==> src/rtl/wide_add_sequencer.sv <==
// Multi-precision add/subtract controller: one 32-bit carry-skip adder is
// reused over WORDS cycles, least-significant slice first, carry registered.
module carry_skip_32bit_adder (
    input  logic [31:0] a,
    input  logic [31:0] b,
    input  logic        cin,
    output logic [31:0] sum,
    output logic        cout
);
    logic       blk_c;
    logic       rip_c;
    logic       blk_p;
    logic       p_bit;

    // Eight 4-bit ripple blocks; a block whose bits all propagate lets its
    // carry-in bypass the ripple chain.
    always_comb begin
        sum   = '0;
        blk_c = cin;
        rip_c = 1'b0;
        blk_p = 1'b0;
        p_bit = 1'b0;
        for (int k = 0; k < 8; k++) begin
            rip_c = blk_c;
            blk_p = 1'b1;
            for (int j = 0; j < 4; j++) begin
                p_bit          = a[4*k+j] ^ b[4*k+j];
                sum[4*k+j]     = p_bit ^ rip_c;
                rip_c          = (a[4*k+j] & b[4*k+j]) | (p_bit & rip_c);
                blk_p          = blk_p & p_bit;
            end
            blk_c = blk_p ? blk_c : rip_c;
        end
        cout = blk_c;
    end
endmodule

module wide_add_sequencer #(
    parameter int WORDS = 4
) (
    input  logic                clk,
    input  logic                rst,
    input  logic                in_valid,
    output logic                in_ready,
    input  logic [WORDS*32-1:0] a,
    input  logic [WORDS*32-1:0] b,
    input  logic                cin,
    input  logic                sub,
    output logic                out_valid,
    input  logic                out_ready,
    output logic [WORDS*32-1:0] sum,
    output logic                cout,
    output logic                busy
);
    localparam int CNT_W = (WORDS > 1) ? $clog2(WORDS) : 1;

    localparam logic [1:0] S_IDLE = 2'd0;
    localparam logic [1:0] S_RUN  = 2'd1;
    localparam logic [1:0] S_DONE = 2'd2;

    logic [1:0]          state;
    logic [CNT_W-1:0]    idx;
    logic                carry;
    logic [WORDS*32-1:0] opa;
    logic [WORDS*32-1:0] opb;
    logic [31:0]         slice_a;
    logic [31:0]         slice_b;
    logic [31:0]         slice_sum;
    logic                slice_cout;

    // Handshakes: a transfer happens on a rising edge where valid and ready
    // are both high; in_ready is high only in IDLE, out_valid only in DONE.
    assign in_ready  = (state == S_IDLE);
    assign out_valid = (state == S_DONE);
    assign busy      = (state != S_IDLE);

    assign slice_a = opa[32*idx +: 32];
    assign slice_b = opb[32*idx +: 32];

    carry_skip_32bit_adder u_adder (
        .a    (slice_a),
        .b    (slice_b),
        .cin  (carry),
        .sum  (slice_sum),
        .cout (slice_cout)
    );

    always_ff @(posedge clk) begin
        if (rst) begin
            state <= S_IDLE;
            idx   <= '0;
            carry <= 1'b0;
            opa   <= '0;
            opb   <= '0;
            sum   <= '0;
            cout  <= 1'b0;
        end else begin
            case (state)
                S_IDLE: begin
                    if (in_valid) begin
                        // Subtraction is A + ~B + ~borrow_in.
                        opa   <= a;
                        opb   <= sub ? ~b : b;
                        carry <= cin ^ sub;
                        idx   <= '0;
                        sum   <= '0;
                        cout  <= 1'b0;
                        state <= S_RUN;
                    end
                end
                S_RUN: begin
                    sum[32*idx +: 32] <= slice_sum;
                    carry             <= slice_cout;
                    if (idx == CNT_W'(WORDS - 1)) begin
                        cout  <= slice_cout;
                        state <= S_DONE;
                    end else begin
                        idx <= idx + 1'b1;
                    end
                end
                S_DONE: begin
                    if (out_ready) begin
                        state <= S_IDLE;
                    end
                end
                default: state <= S_IDLE;
            endcase
        end
    end
endmodule
==> config.mk <==
export PLATFORM = asap7
export DESIGN_NAME = wide_add_sequencer
export DESIGN_NICKNAME = d
export VERILOG_FILES = /design/src/rtl/wide_add_sequencer.sv
export SDC_FILE = /design/constraint.sdc
export NUM_CORES = 1
export LEC_CHECK = 0
export BUFFER_PORTS_ARGS = -buffer_cell BUFx2_ASAP7_75t_R
export CAP_MARGIN = 40
export CORE_MARGIN = 3
export CORE_UTILIZATION = 45
export CORNER = WC
export DETAILED_ROUTE_END_ITERATION = 6
export GPL_TIMING_DRIVEN = 0
export PLACE_DENSITY_LB_ADDON = 0.05
export SLEW_MARGIN = 15
export SYNTH_ARGS = -nofsm -noshare
export SYNTH_HDL_FRONTEND = slang
export SYNTH_SLANG_ARGS = --single-unit
==> constraint.sdc <==
# times in ps, capacitances in fF
create_clock -name clk -period 5810 [get_ports clk]
set_input_delay 0 -clock clk [delete_from_list [all_inputs] [get_ports clk]]
set_output_delay 0 -clock clk [all_outputs]
set_load 3 [all_outputs]
==> results of run 1 <==
==> area by class of cell <==
type | instances | area [sq um]
plain buffers | 569 | 42.4
clock buffers | 37 | 10.1
clock inverters | 7 | 0.627
fillers | 3648 | 261
inverters | 294 | 12.9
multi-input cells | 1182 | 130
flip-flops and latches | 390 | 114
well taps | 236 | 6.88
repair buffers | 1041 | 75.9
==> power groups by stage <==
stage,clock (mW),sequential [mW],combinational (mW)
finish,0.0530,0.0720,0.0490
global route,0.0553,0.0721,0.0509
CTS,0.0532,0.0720,0.0483
detailed placement,0,0.0740,0.0412
global placement,0,0.0740,0.0410
floorplan,0,0.0735,0.0325
==> flip-flops by register name, indices dropped and copies added (netlist names) <==
register	cells
idx	2
state	2
opa	128
opb	128
sum	128
carry	1
cout	1
==> final timing paths <==
kind	from	endpoint	slack, ps	cells past startpoint
max	idx[0]	sum[95]	3246	71
min	b[20]	opb[20]	6	6
max reg2reg	idx[0]	sum[95]	3246	71
min reg2reg	cout	cout	95	2
==> cell usage after synthesis (4+ instances only) <==
master / instances / area share (%)
AND2x2: 7 / 0.20
INVx1: 293 / 4.3
OA211x2: 320 / 12
NOR2x1: 98 / 2.9
BUFx4f: 4 / 0.16
AO32x1: 128 / 5.0
BUFx6f: 8 / 0.39
BUFx2: 543 / 13
XOR2x2: 65 / 3.5
AO21x1: 128 / 3.7
XNOR2x2: 64 / 3.4
BUFx3: 14 / 0.41
FAx1: 32 / 2.2
DFFHQNx1: 390 / 38
OR2x2: 63 / 1.8
NAND2x1: 257 / 7.5
==> cell families (layout without fill, tap and decap cells) <==
| logic type | count (synthesis) | count (layout) | share of synthesized area (%) |
|---|---|---|---|
| buffers and inverters | 863 | 1948 | 18.5 |
| AND/OR/NAND/NOR | 436 | 436 | 12.8 |
| AO/OA/AOI/OAI | 585 | 585 | 21.6 |
| XOR/XNOR | 129 | 129 | 6.92 |
| flip-flops | 390 | 390 | 38.0 |
| adder cells (fa/ha/maj) | 32 | 32 | 2.18 |
==> tightest hold or removal path, stage by stage <==
cell,delay (ps)
BUFx2,19
BUFx2,24
XNOR2x2,32
NAND2x1,11
OA211x2,49
BUFx2,29
==> per-layer routing <==
layer  track usage (%)  routed length (microns)  vias up  share of wire [%]
M1                   -                        -     9706                  -
M2                25.2                     3710    13700                 38
M3                20.6                     4210     1609                 43
M4                4.83                     1280      270                 13
M5                4.02                      563        4                5.8
M6                   0                        0        4                  0
M7                   0                        4        -              0.041
==> per-stage QoR <==
step | std cells | hold WS, ps
2_1_floorplan | 2435 | 11.4
3_3_place_gp | 3062 | 49.7
3_5_place_dp | 3062 | 49.3
4_1_cts | 3728 | -37.3
5_1_grt | 3756 | 0.107
6_report | 3756 | 6.29
==> cell usage in the layout, fill, tap and decap left out <==
cell type	count
OR2x2	63
AO21x1	128
AND3x1	3
AOI21x1	2
AO221x1	1
BUFx3	14
OR4x1	2
NOR2x1	98
XNOR2x2	64
AND4x1	2
BUFx4f	7
BUFx2	1585
OA21x2	3
AND2x4	1
XOR2x2	65
OAI21x1	2
BUFx6f	8
INVx5	1
BUFx8	3
DFFHQNx1	390
OA211x2	320
AND2x2	7
AO32x1	128
OR3x1	1
INVx3	4
BUFx16f	22
AOI211x1	1
INVx6	2
INVx2	1
INVx1	293
AND4x2	1
FAx1	32
BUFx24	2
BUFx10	6
NAND2x1	257
NAND2x2	1
==> reports/qor.txt, run 1 <==
STA
--------------------------------------------------------------------------------------------------
Post-route setup slack ..............................................................      3246 ps
Number of endpoints with negative hold slack in the final report ....................            0
RSZ-0062 raised after global routing ................................................           no
Relative slew slack .................................................................        51.6%
Highest attainable clock frequency ..................................................      390 MHz
Number of pins with negative max-slew slack in the final report .....................            0
Period minus WS final ...............................................................      2564 ps
Final setup fails ...................................................................            0
Share of the clock period used by the worst path ....................................        44.1%
Least-Margin Pin Slew ...............................................................       155 ps
Setup TNS ...........................................................................         0 ps
Worst clock skew ....................................................................      17.3 ps

ROUTE
--------------------------------------------------------------------------------------------------
Number of DRC violations after detailed-routing iteration 0 .........................          560
Antenna Nets Post-Route .............................................................            0
Vias/cell ...........................................................................         6.75
WL/cell ............................................................................. 2.60 microns
Final WL ............................................................................ 9770 microns
Via Count ...........................................................................        25300
DRC viols ...........................................................................            0
Number of search-and-repair iterations in the first detailed-routing pass ...........            4

PWR
--------------------------------------------------------------------------------------------------
Int Power ...........................................................................     0.122 mW
Switching fraction of total power ...................................................        26.7%
Seq pwr share .......................................................................        41.4%
Combinational share of power ........................................................        28.2%
Power density over the cells ........................................................  443 nW/um^2
Clk network pwr share ...............................................................        30.5%
Overall power after layout ..........................................................     0.174 mW
Leakage power of the design .........................................................      5140 nW
Psw .................................................................................    0.0465 mW
Maximum ir drop on the vdd rail .....................................................   0.000283 V

CLOCKING
--------------------------------------------------------------------------------------------------
Clock transition time at the flip-flop clock pins of the worst setup and hold paths .        25 ps
Buffers from clock root to sink, at most ............................................            3
CTS tree ............................................................................         done
Clock latency on the worst-skew pair ................................................       142 ps
Clock sink total ....................................................................          390
Clock buffer count from CTS .........................................................           24
Hold-fix buffers, CTS ...............................................................          622
Number of levels in the clock H-tree ................................................            1
Cell chosen for the clock root ......................................................        BUFx8
Gates resized, CTS repair ...........................................................            0
Number of setup buffers added after CTS .............................................            0

LOGIC SYNTHESIS
--------------------------------------------------------------------------------------------------
Fraction of the yosys area taken by sequential cells ................................        38.0%
Post-Synthesis Cell Area ............................................................    299 sq um
Synth unique cells ..................................................................           29
Async S/R FF share, synth ...........................................................           0%
Synth Instances .....................................................................         2435
Synth warn ..........................................................................            1
Syn nets ............................................................................         2729
Syn avg cell area ...................................................................  0.123 sq um
Predominant post-synthesis flop cell ................................................     DFFHQNx1
Seq cells post-synth ................................................................          390

WORST SETUP PATH
--------------------------------------------------------------------------------------------------
Sort of element at the end of the critical path .....................................         flop
Arrival time of the worst setup path ................................................      2683 ps
Startpoint type of the worst setup path .............................................         flop
Number of buffers and inverters on the critical path ................................           35
Top cell family by delay on the critical path .......................................  adder cells
Crit path required time .............................................................      5929 ps
Worst Path Max Fanout ...............................................................           10
Biggest cell delay along the critical path ..........................................       123 ps
Cell type of the slowest stage on the worst timing path .............................         FAx1
Most frequent cell on the critical path .............................................         FAx1
Start-to-end type of the worst setup path ...........................................   reg -> reg

FLOORPLAN
--------------------------------------------------------------------------------------------------
Floorplan die height ................................................................ 31.8 microns
Core box area .......................................................................    654 sq um
Floorplan die area ..................................................................   1010 sq um
FP Rows .............................................................................           94
Starting utilization of the core area ...............................................        45.8%
Die outline width ................................................................... 31.8 microns
Number of placed I/O pins ...........................................................          394

PLACEMENT
--------------------------------------------------------------------------------------------------
IO Port Bufs ........................................................................          391
Worst slack at placement ............................................................      3251 ps
Half-perimeter wire length of the detailed placement result ......................... 7620 microns
Area post-placement .................................................................    335 sq um
Weighted congestion reported at the end of routability-driven placement .............        0.599

FINAL LAYOUT
--------------------------------------------------------------------------------------------------
Non-Filler Cell Area, Final .........................................................    393 sq um
Synth-to-Final Area Change ..........................................................        31.3%
Number of nets in the layout ........................................................         3796
Final core utilization ..............................................................        60.1%
Number of diodes added for antenna fixing ...........................................            0
Fraction of final layout cells sized beyond drive strength 1 ........................        61.9%

GLOBAL ROUTE
--------------------------------------------------------------------------------------------------
GR Overflow Total ...................................................................            0
Wire length of the first global-routing pass ........................................ 13800 microns
Number of global-route vias before repair ...........................................        23100
Overall track demand over capacity in global routing ................................        11.1%
Largest net degree at the start of global routing ...................................           24

STATUS
--------------------------------------------------------------------------------------------------
Result of the run ...................................................................    completed

WORST HOLD PATH
--------------------------------------------------------------------------------------------------
Classification of the worst-slack hold path .........................................    in -> reg

RUN
--------------------------------------------------------------------------------------------------
Max capacitance violation total .....................................................            0

Note: power is estimated with default switching activity, not from simulation.
==> inputs of run 2 (changes only) <==
--- a/config.mk
+++ b/config.mk
@@ -5,6 +5,7 @@
 export SDC_FILE = /design/constraint.sdc
 export NUM_CORES = 1
 export LEC_CHECK = 0
+export ABC_AREA = 1
 export BUFFER_PORTS_ARGS = -buffer_cell BUFx2_ASAP7_75t_R
 export CAP_MARGIN = 40
 export CORE_MARGIN = 3
==> constraint.sdc (replaced) <==
# times in ps, capacitances in fF
create_clock -name clk -period 2320 [get_ports clk]
set_input_delay 0 -clock clk [delete_from_list [all_inputs] [get_ports clk]]
set_output_delay 0 -clock clk [all_outputs]
set_load 3 [all_outputs]
==> run 2 against run 1 <==
The run now ends with setup timing unresolved. Register-to-register slack got worse by 3300 ps. Largest power group unchanged. Largest cell class unchanged. Cell area increased by 8.0%. Critical path depth unchanged. Maximum frequency increased by 8.0%. Highest routed layer unchanged. Via count increased by 5.8%. Non-clock buffer count increased by 92. Critical endpoint is now sum[127].
==> reports/qor.txt, run 2 <==
STATUS
--------------------------------------------------------------------------------------------------
Result of the run ................................................................... complete, but fails checks
Violated checks ..................................................................... setup timing

WORST SETUP PATH
--------------------------------------------------------------------------------------------------
Most frequent cell on the critical path .............................................         FAx1
R2R Path Start ......................................................................       idx[0]
Startpoint type of the worst setup path .............................................         flop
Arrival time of the worst setup path ................................................      2486 ps   -197 ps
Crit path required time .............................................................      2432 ps   -3497 ps
Worst Path Max Fanout ...............................................................            5   -5
Biggest cell delay along the critical path ..........................................        86 ps   -37 ps
Sort of element at the end of the critical path .....................................         flop
Start-to-end type of the worst setup path ...........................................   reg -> reg
Cell type of the slowest stage on the worst timing path .............................     DFFHQNx1
Critical path startpoint ............................................................       idx[0]

WORST HOLD PATH
--------------------------------------------------------------------------------------------------
Classification of the worst-slack hold path .........................................    in -> reg
Hold Path Origin ....................................................................       b[127]

STA
--------------------------------------------------------------------------------------------------
Number of pins with negative max-slew slack in the final report .....................            0   unchanged
Setup TNS ...........................................................................      -227 ps   -227 ps
Final setup fails ...................................................................            8   +8
Number of endpoints with negative hold slack in the final report ....................            0   unchanged
Period minus WS final ...............................................................      2374 ps   -190 ps
Post-route setup slack ..............................................................     -54.1 ps   -3300 ps
RSZ-0062 raised after global routing ................................................          yes
Share of the clock period used by the worst path ....................................         102%   +58 points
Least-Margin Pin Slew ...............................................................       125 ps   -29.7 ps
Relative slew slack .................................................................        60.9%   +9.3 points
Worst clock skew ....................................................................      14.5 ps   -2.84 ps
Highest attainable clock frequency ..................................................      421 MHz   +8.0%

CLOCKING
--------------------------------------------------------------------------------------------------
Clock transition time at the flip-flop clock pins of the worst setup and hold paths .        24 ps   about the same
Clock buffer count from CTS .........................................................           24   unchanged
Clock sink total ....................................................................          390   unchanged
CTS tree ............................................................................         done
Clock latency on the worst-skew pair ................................................       140 ps   -2 ps
Number of levels in the clock H-tree ................................................            1   unchanged
Buffers from clock root to sink, at most ............................................            3   unchanged
Cell chosen for the clock root ......................................................        BUFx8

PWR
--------------------------------------------------------------------------------------------------
Psw .................................................................................     0.135 mW   +190%
Combinational share of power ........................................................        31.6%   +3.4 points
Clk network pwr share ...............................................................        28.8%   -1.7 points
Int Power ...........................................................................     0.312 mW   +150%
Maximum ir drop on the vdd rail .....................................................   0.000606 V   +110%
Seq pwr share .......................................................................        39.6%   -1.8 points
Overall power after layout ..........................................................     0.452 mW   +160%
Leakage power of the design .........................................................      5260 nW   +2.4%
Power density over the cells ........................................................ 1070 nW/um^2   +140%
Switching fraction of total power ...................................................        29.8%   +3.1 points

ROUTE
--------------------------------------------------------------------------------------------------
DRC viols ...........................................................................            0   unchanged
Via Count ...........................................................................        26800   +5.8%
Final WL ............................................................................ 10200 microns   +4.2%
Vias/cell ...........................................................................         6.62   -1.8%
Number of DRC violations after detailed-routing iteration 0 .........................          320   -43%
Number of search-and-repair iterations in the first detailed-routing pass ...........            4   unchanged
WL/cell ............................................................................. 2.52 microns   -3.3%
Antenna Nets Post-Route .............................................................            0   unchanged

LOGIC SYNTHESIS
--------------------------------------------------------------------------------------------------
Post-Synthesis Cell Area ............................................................    295 sq um   -1.5%
Leading cell types by count after synthesis ......................................... DFFHQNx1 (390), INVx1 (328), AOI21x1 (326), NAND2x1 (228), OA21x2 (195)
Synth Instances .....................................................................         2249   -7.6%
Predominant post-synthesis flop cell ................................................     DFFHQNx1
Area share of the leading cell type in the synthesized netlist ......................        38.6%   +0.58 points
Synth warn ..........................................................................            1   unchanged
Syn avg cell area ...................................................................  0.131 sq um   +6.6%
Fraction of the yosys area taken by sequential cells ................................        38.6%   +0.58 points
Synth unique cells ..................................................................           27   -6.9%
Seq cells post-synth ................................................................          390   unchanged
Post-synthesis cell type with the largest combined area .............................     DFFHQNx1
Most used standard cell by instance count after synthesis ...........................     DFFHQNx1
Syn nets ............................................................................         2543   -6.8%
Ranking of synthesized cells by area ................................................ DFFHQNx1 (39%), AOI21x1 (13%), XNOR2x2 (7.0%)
Async S/R FF share, synth ...........................................................           0%   unchanged

FINAL LAYOUT
--------------------------------------------------------------------------------------------------
Largest registers ................................................................... opa: 128 flops, opb: 128 flops, sum: 128 flops
Number of nets in the layout ........................................................         4091   +7.8%
Fraction of final layout cells sized beyond drive strength 1 ........................        56.4%   -5.5 points
Most common library cell in the layout ignoring fill and taps .......................        BUFx2
Synth-to-Final Area Change ..........................................................        43.9%
Commonest non-fill, non-tap cells in the layout ..................................... BUFx2 (1636), DFFHQNx1 (390), INVx1 (327)
Number of diodes added for antenna fixing ...........................................            0   unchanged

RUN
--------------------------------------------------------------------------------------------------
Max capacitance violation total .....................................................            0   unchanged

GLOBAL ROUTE
--------------------------------------------------------------------------------------------------
GR Overflow Total ...................................................................            0   unchanged
Number of global-route vias before repair ...........................................        22500   -2.5%
Largest net degree at the start of global routing ...................................           22   -8.3%
Wire length of the first global-routing pass ........................................ 13200 microns   -4.0%
Overall track demand over capacity in global routing ................................        10.7%   -0.38 points

FLOORPLAN
--------------------------------------------------------------------------------------------------
Floorplan die height ................................................................ 31.6 microns   -0.61%
Floorplan die area ..................................................................    998 sq um   -1.2%
Starting utilization of the core area ...............................................        45.9%   +0.18 points
FP Rows .............................................................................           93   -1.1%
Core box area .......................................................................    641 sq um   -1.9%
Number of placed I/O pins ...........................................................          394   unchanged
Die outline width ................................................................... 31.6 microns   -0.61%

PLACEMENT
--------------------------------------------------------------------------------------------------
Weighted congestion reported at the end of routability-driven placement .............        0.593   -1.1%
IO Port Bufs ........................................................................          391   unchanged
Half-perimeter wire length of the detailed placement result ......................... 7280 microns   -4.4%

run 2: cell count changes after synthesis, sizes merged, moves of 63 or more:
cell,before,now
AO21,128,192
AO32,128,0
AOI21,2,326
BUF,569,180
NOR2,98,11
OA21,3,195
OA211,320,2
OAI21,2,65
OR2,63,0
XNOR2,64,128
XOR2,65,0
run 2: layer usage:
layer	wire length, microns	track usage (%)	vias up	part of all wire, %
M2	3600	23.5	14500	35
M4	1140	4.04	340	11
M5	567	3.97	8	5.6
M7	2	0.0612	-	0.020
M3	4870	20.9	1754	48
M1	-	-	10200	-
M6	5	0	4	0.049
run 2: area by class of cell:
cell class	instances	area, sq um
plain buffers	178	15.1
clock buffers	40	10.1
clock inverters	3	0.262
fillers	3437	217
inverters	332	14.6
multi-input cells	1347	152
flip-flops and latches	390	114
well taps	233	6.79
repair buffers	1524	111
run 2: final timing paths:
path | end | slack, ps | depth (start not counted)
setup / recovery | sum[127] | -54 | 71
hold / removal | opb[127] | 1 | 7
hold reg to reg | opb[76] | 76 | 1
setup reg to reg | sum[127] | -54 | 71
run 2: worst max-delay path: cells and delay by family (launching register included):
family | cells | cell delay (ps)
buffers and inverters | 34 | 956
AO/OA/AOI/OAI | 2 | 76
AND/OR/NAND/NOR | 3 | 50
adder cells (fa/ha/maj) | 32 | 1170
flip-flops | 1 | 86
run 2: cells by family after synthesis:
group | after synthesis | share of synthesized area [%]
AO/OA/AOI/OAI | 844 | 31.2
buffers and inverters | 512 | 9.91
flip-flops | 390 | 38.6
AND/OR/NAND/NOR | 343 | 11.1
XOR/XNOR | 128 | 6.97
adder cells (fa/ha/maj) | 32 | 2.22
run 2: repair_timing:
item	in CTS	in global routing
pin swaps	27	23
gates cloned	1	0
setup endpoints to repair	18	18
endpoints found under the hold margin	291	239
gates resized for setup	26	13
hold buffers	588	529
setup buffers	8	4
run 2: power by group through the flow:
stage | clock [mW] | combinational, mW | sequential [mW]
6_report | 0.130 | 0.143 | 0.179
5_1_grt | 0.134 | 0.148 | 0.179
4_1_cts | 0.130 | 0.124 | 0.179
3_5_place_dp | 0 | 0.106 | 0.184
3_3_place_gp | 0 | 0.105 | 0.184
2_1_floorplan | 0 | 0.0824 | 0.183
run 2: stage by stage:
step                worst slack (ps)  area (sq um)  std cells  hold WS, ps  utilization, %
floorplan                       14.4           295       2249         11.7               -
global placement                -216           330       2873         42.7            51.4
detailed placement              -223           330       2876         43.0            51.5
CTS                            -96.1           385       3514        -76.9            60.0
global route                    -196           424       4047        -1.77            66.1
finish                         -54.1           424       4047         1.24            66.1
==> inputs of run 3 (changes only) <==
--- a/config.mk
+++ b/config.mk
@@ -12,7 +12,7 @@
 export CORE_UTILIZATION = 45
 export CORNER = WC
 export DETAILED_ROUTE_END_ITERATION = 6
-export GPL_TIMING_DRIVEN = 0
+export GPL_TIMING_DRIVEN = 1
 export PLACE_DENSITY_LB_ADDON = 0.05
 export SLEW_MARGIN = 15
 export SYNTH_ARGS = -nofsm -noshare
==> constraint.sdc (replaced) <==
# times in ps, capacitances in fF
create_clock -name clk -period 2320 [get_ports clk]
set_input_delay 580 -clock clk [delete_from_list [all_inputs] [get_ports clk]]
set_output_delay 580 -clock clk [all_outputs]
set_load 3 [all_outputs]
==> run 3 against run 2 <==
The run still ends with setup timing unresolved. Hold slack improved by 75 ps. Worst setup slack got worse by 4.0 ps. Clock power decreased by 6%. Routed wire length decreased by 22%. Cell area decreased by 22%. Via count decreased by 26%. Sequential share of layout area increased by 7.4 points. Critical path type unchanged. Critical endpoint is now sum[95].
==> reports/qor.txt, run 3 (synthesis results as in run 2) <==
FINAL LAYOUT
--------------------------------------------------------------------------------------------------
Multi-input gate area ...............................................................    152 sq um   -0.21%
Total of fill cells in the finished design ..........................................         3540   +3.0%
Commonest non-fill, non-tap cells in the layout ..................................... BUFx2 (422), DFFHQNx1 (388), INVx1 (326), AOI21x1 (326), NAND2x1 (228)
Most common library cell in the layout ignoring fill and taps .......................        BUFx2
Number of nets in the layout ........................................................         2840   -31%
Largest registers ................................................................... opa: 128 flops, opb: 128 flops, sum: 128 flops
Non-Filler Cell Area, Final .........................................................    332 sq um   -22%
Synth-to-Final Area Change ..........................................................        12.8%
Number of diodes added for antenna fixing ...........................................            0   unchanged
Sequential cell area ................................................................    114 sq um   about the same
Post-route non-filler standard cell count ...........................................         2793   -31%
Fraction of final layout cells sized beyond drive strength 1 ........................        35.0%   -21 points

ROUTE
--------------------------------------------------------------------------------------------------
Number of search-and-repair iterations in the first detailed-routing pass ...........            4   unchanged
WL/cell ............................................................................. 2.86 microns   +14%
DRC viols ...........................................................................            0   unchanged
Vias/cell ...........................................................................         7.10   +7.3%
Via Count ...........................................................................        19800   -26%
Antenna Nets Post-Route .............................................................            0   unchanged
Final WL ............................................................................ 7980 microns   -22%
Number of DRC violations after detailed-routing iteration 0 .........................          356   +11%

GLOBAL ROUTE
--------------------------------------------------------------------------------------------------
GR Overflow Total ...................................................................            0   unchanged
Overall track demand over capacity in global routing ................................        9.23%   -1.5 points
Number of global-route vias before repair ...........................................        17900   -20%
Largest net degree at the start of global routing ...................................          114   +420%
Wire length of the first global-routing pass ........................................ 11500 microns   -13%

PWR
--------------------------------------------------------------------------------------------------
Seq pwr share .......................................................................        44.4%   +4.8 points
Int Power ...........................................................................     0.280 mW   -10%
Maximum ir drop on the vdd rail .....................................................   0.000539 V   -11%
Clk network pwr share ...............................................................        30.3%   +1.5 points
Power density over the cells ........................................................ 1210 nW/um^2   +14%
Switching fraction of total power ...................................................        29.4%   -0.39 points
Combinational share of power ........................................................        25.2%   -6.4 points
Leakage power of the design .........................................................      3950 nW   -25%
Psw .................................................................................     0.118 mW   -12%

STA
--------------------------------------------------------------------------------------------------
Post-route setup slack ..............................................................     -58.1 ps   -4.02 ps
Worst clock skew ....................................................................      16.0 ps   +1.52 ps
Relative slew slack .................................................................        19.5%   -41 points
RSZ-0062 raised after global routing ................................................          yes
Final setup fails ...................................................................            5   -3
Period minus WS final ...............................................................      2378 ps   +4.02 ps
Number of pins with negative max-slew slack in the final report .....................            0   unchanged
Highest attainable clock frequency ..................................................      421 MHz   -0.17%
Number of endpoints with negative hold slack in the final report ....................            0   unchanged
Share of the clock period used by the worst path ....................................         103%   +0.17 points
Least-Margin Pin Slew ...............................................................       258 ps   +132 ps

FLOORPLAN
--------------------------------------------------------------------------------------------------
Floorplan die area ..................................................................    998 sq um   unchanged
Starting utilization of the core area ...............................................        45.9%   unchanged
FP Rows .............................................................................           93   unchanged
Floorplan die height ................................................................ 31.6 microns   unchanged
Die outline width ................................................................... 31.6 microns   unchanged
Number of placed I/O pins ...........................................................          394   unchanged
Core box area .......................................................................    641 sq um   unchanged

PLACEMENT
--------------------------------------------------------------------------------------------------
Placed Cells incl. Taps .............................................................         2747   -4.5%
IO Port Bufs ........................................................................          393   +0.51%
Weighted congestion reported at the end of routability-driven placement .............        0.575   -3.0%
Area post-placement .................................................................    320 sq um   -3.0%
Half-perimeter wire length of the detailed placement result ......................... 6130 microns   -16%

WORST SETUP PATH
--------------------------------------------------------------------------------------------------
R2R Path Start ......................................................................       idx[0]
Cell type of the slowest stage on the worst timing path .............................     DFFHQNx3
Minimum setup slack among reg-to-reg paths ..........................................       -58 ps   -4 ps
Biggest cell delay along the critical path ..........................................        97 ps   +12 ps
Most frequent cell on the critical path .............................................         FAx1
Worst Path Max Fanout ...............................................................            7   +2
Cell count of the worst reg-to-reg path .............................................           69   -2.8%
Sort of element at the end of the critical path .....................................         flop
Top cell family by delay on the critical path .......................................  adder cells
Crit path required time .............................................................      2427 ps   -4 ps
Start-to-end type of the worst setup path ...........................................   reg -> reg
RR Endpoint .........................................................................      sum[95]
Number of buffers and inverters on the critical path ................................           32   -5.9%
Arrival time of the worst setup path ................................................      2485 ps   about the same
Startpoint type of the worst setup path .............................................         flop

WORST HOLD PATH
--------------------------------------------------------------------------------------------------
Hold depth ..........................................................................            1   -6
Hold Path Origin ....................................................................      opb[88]
Classification of the worst-slack hold path .........................................   reg -> reg
Hold Path Sink ......................................................................      opb[88]

CLOCKING
--------------------------------------------------------------------------------------------------
Buffers from clock root to sink, at most ............................................            3   unchanged
Clock sink total ....................................................................          390   unchanged
Clock buffer count from CTS .........................................................           24   unchanged
Clock transition time at the flip-flop clock pins of the worst setup and hold paths .        24 ps   about the same
CTS tree ............................................................................         done
Hold-fix buffers, CTS ...............................................................            0   -100%
Cell chosen for the clock root ......................................................        BUFx8
Number of levels in the clock H-tree ................................................            1   unchanged
Number of setup buffers added after CTS .............................................            0   -8
Clock latency on the worst-skew pair ................................................       140 ps   about the same

RUN
--------------------------------------------------------------------------------------------------
Max capacitance violation total .....................................................            0   unchanged

STATUS
--------------------------------------------------------------------------------------------------
Violated checks ..................................................................... setup timing
Result of the run ................................................................... complete, but fails checks

==> run 3: changes by cell type in the layout (fill, tap and decap cells not counted), moves of 4 or more <==
cell / previous run / this run
BUFx3: 54 / 10
BUFx16f: 22 / 26
BUFx2: 1636 / 422
BUFx4f: 9 / 4
BUFx12f: 4 / 0
BUFx5: 0 / 10
==> run 3: how the worst max path moves through the flow <==
stage | startpoint | to | slack, ps | cells past startpoint
finish | idx[0] | sum[95] | -58 | 69
global route | idx[1] | sum[95] | -216 | 69
CTS | idx[1] | sum[95] | -88 | 69
detailed placement | idx[1] | sum[95] | -96 | 68
global placement | idx[1] | sum[95] | -105 | 68
floorplan | idx[1] | sum[31] | 14 | 71
==> run 3: power groups by stage <==
stage | clock network, mW | logic, mW | registers [mW]
global placement | 0 | 0.100 | 0.184
finish | 0.122 | 0.102 | 0.179
global route | 0.128 | 0.107 | 0.179
CTS | 0.123 | 0.101 | 0.179
detailed placement | 0 | 0.101 | 0.184
floorplan | 0 | 0.0824 | 0.183
==> run 3: area by class of cell <==
| class | count | share of cell area (%) |
|---|---|---|
| well taps | 233 | 2.04 |
| clock buffers | 37 | 2.82 |
| inverters | 332 | 4.41 |
| clock inverters | 3 | 0.0745 |
| flip-flops and latches | 390 | 34.2 |
| multi-input cells | 1347 | 45.7 |
| repair buffers | 451 | 10.7 |
==> run 3: worst register-to-register path, delay by kind of cell, from the launching register on <==
kind / cells / stage delay, ps
fa+ha+maj: 32 / 1162
compound gates: 2 / 79
simple gates: 3 / 68
flops: 1 / 97
buf+inv: 32 / 941
==> run 3: timing repair <==
item | 4_1_cts | 5_1_grt
pin swaps | 11 | 21
endpoints found under the setup margin | 10 | 18
gates resized for setup | 10 | 3
==> run 3: through the flow <==
stage               utilization, %  setup TNS [ps]  setup slack (ps)  total power [mW]  hold WS (ps)
finish                        51.8            -235             -58.1             0.403          76.7
global placement              50.0            -646              -105             0.284          76.4
detailed placement            50.0            -559             -96.4             0.285          77.4
global route                  51.8           -2087              -216             0.414          78.4
CTS                           51.5            -498             -88.4             0.403          77.5
floorplan                        -               0              14.4             0.265          74.5
==> run 3: per-layer routing <==
layer | track usage, % | vias to the layer above | wire length, microns
M3 | 14.7 | 959 | 3050
M6 | 0 | 0 | 0
M2 | 22.0 | 10900 | 3330
M5 | 4.05 | 2 | 587
M7 | 0 | - | 0
M1 | - | 7723 | -
M4 | 5.14 | 274 | 1010
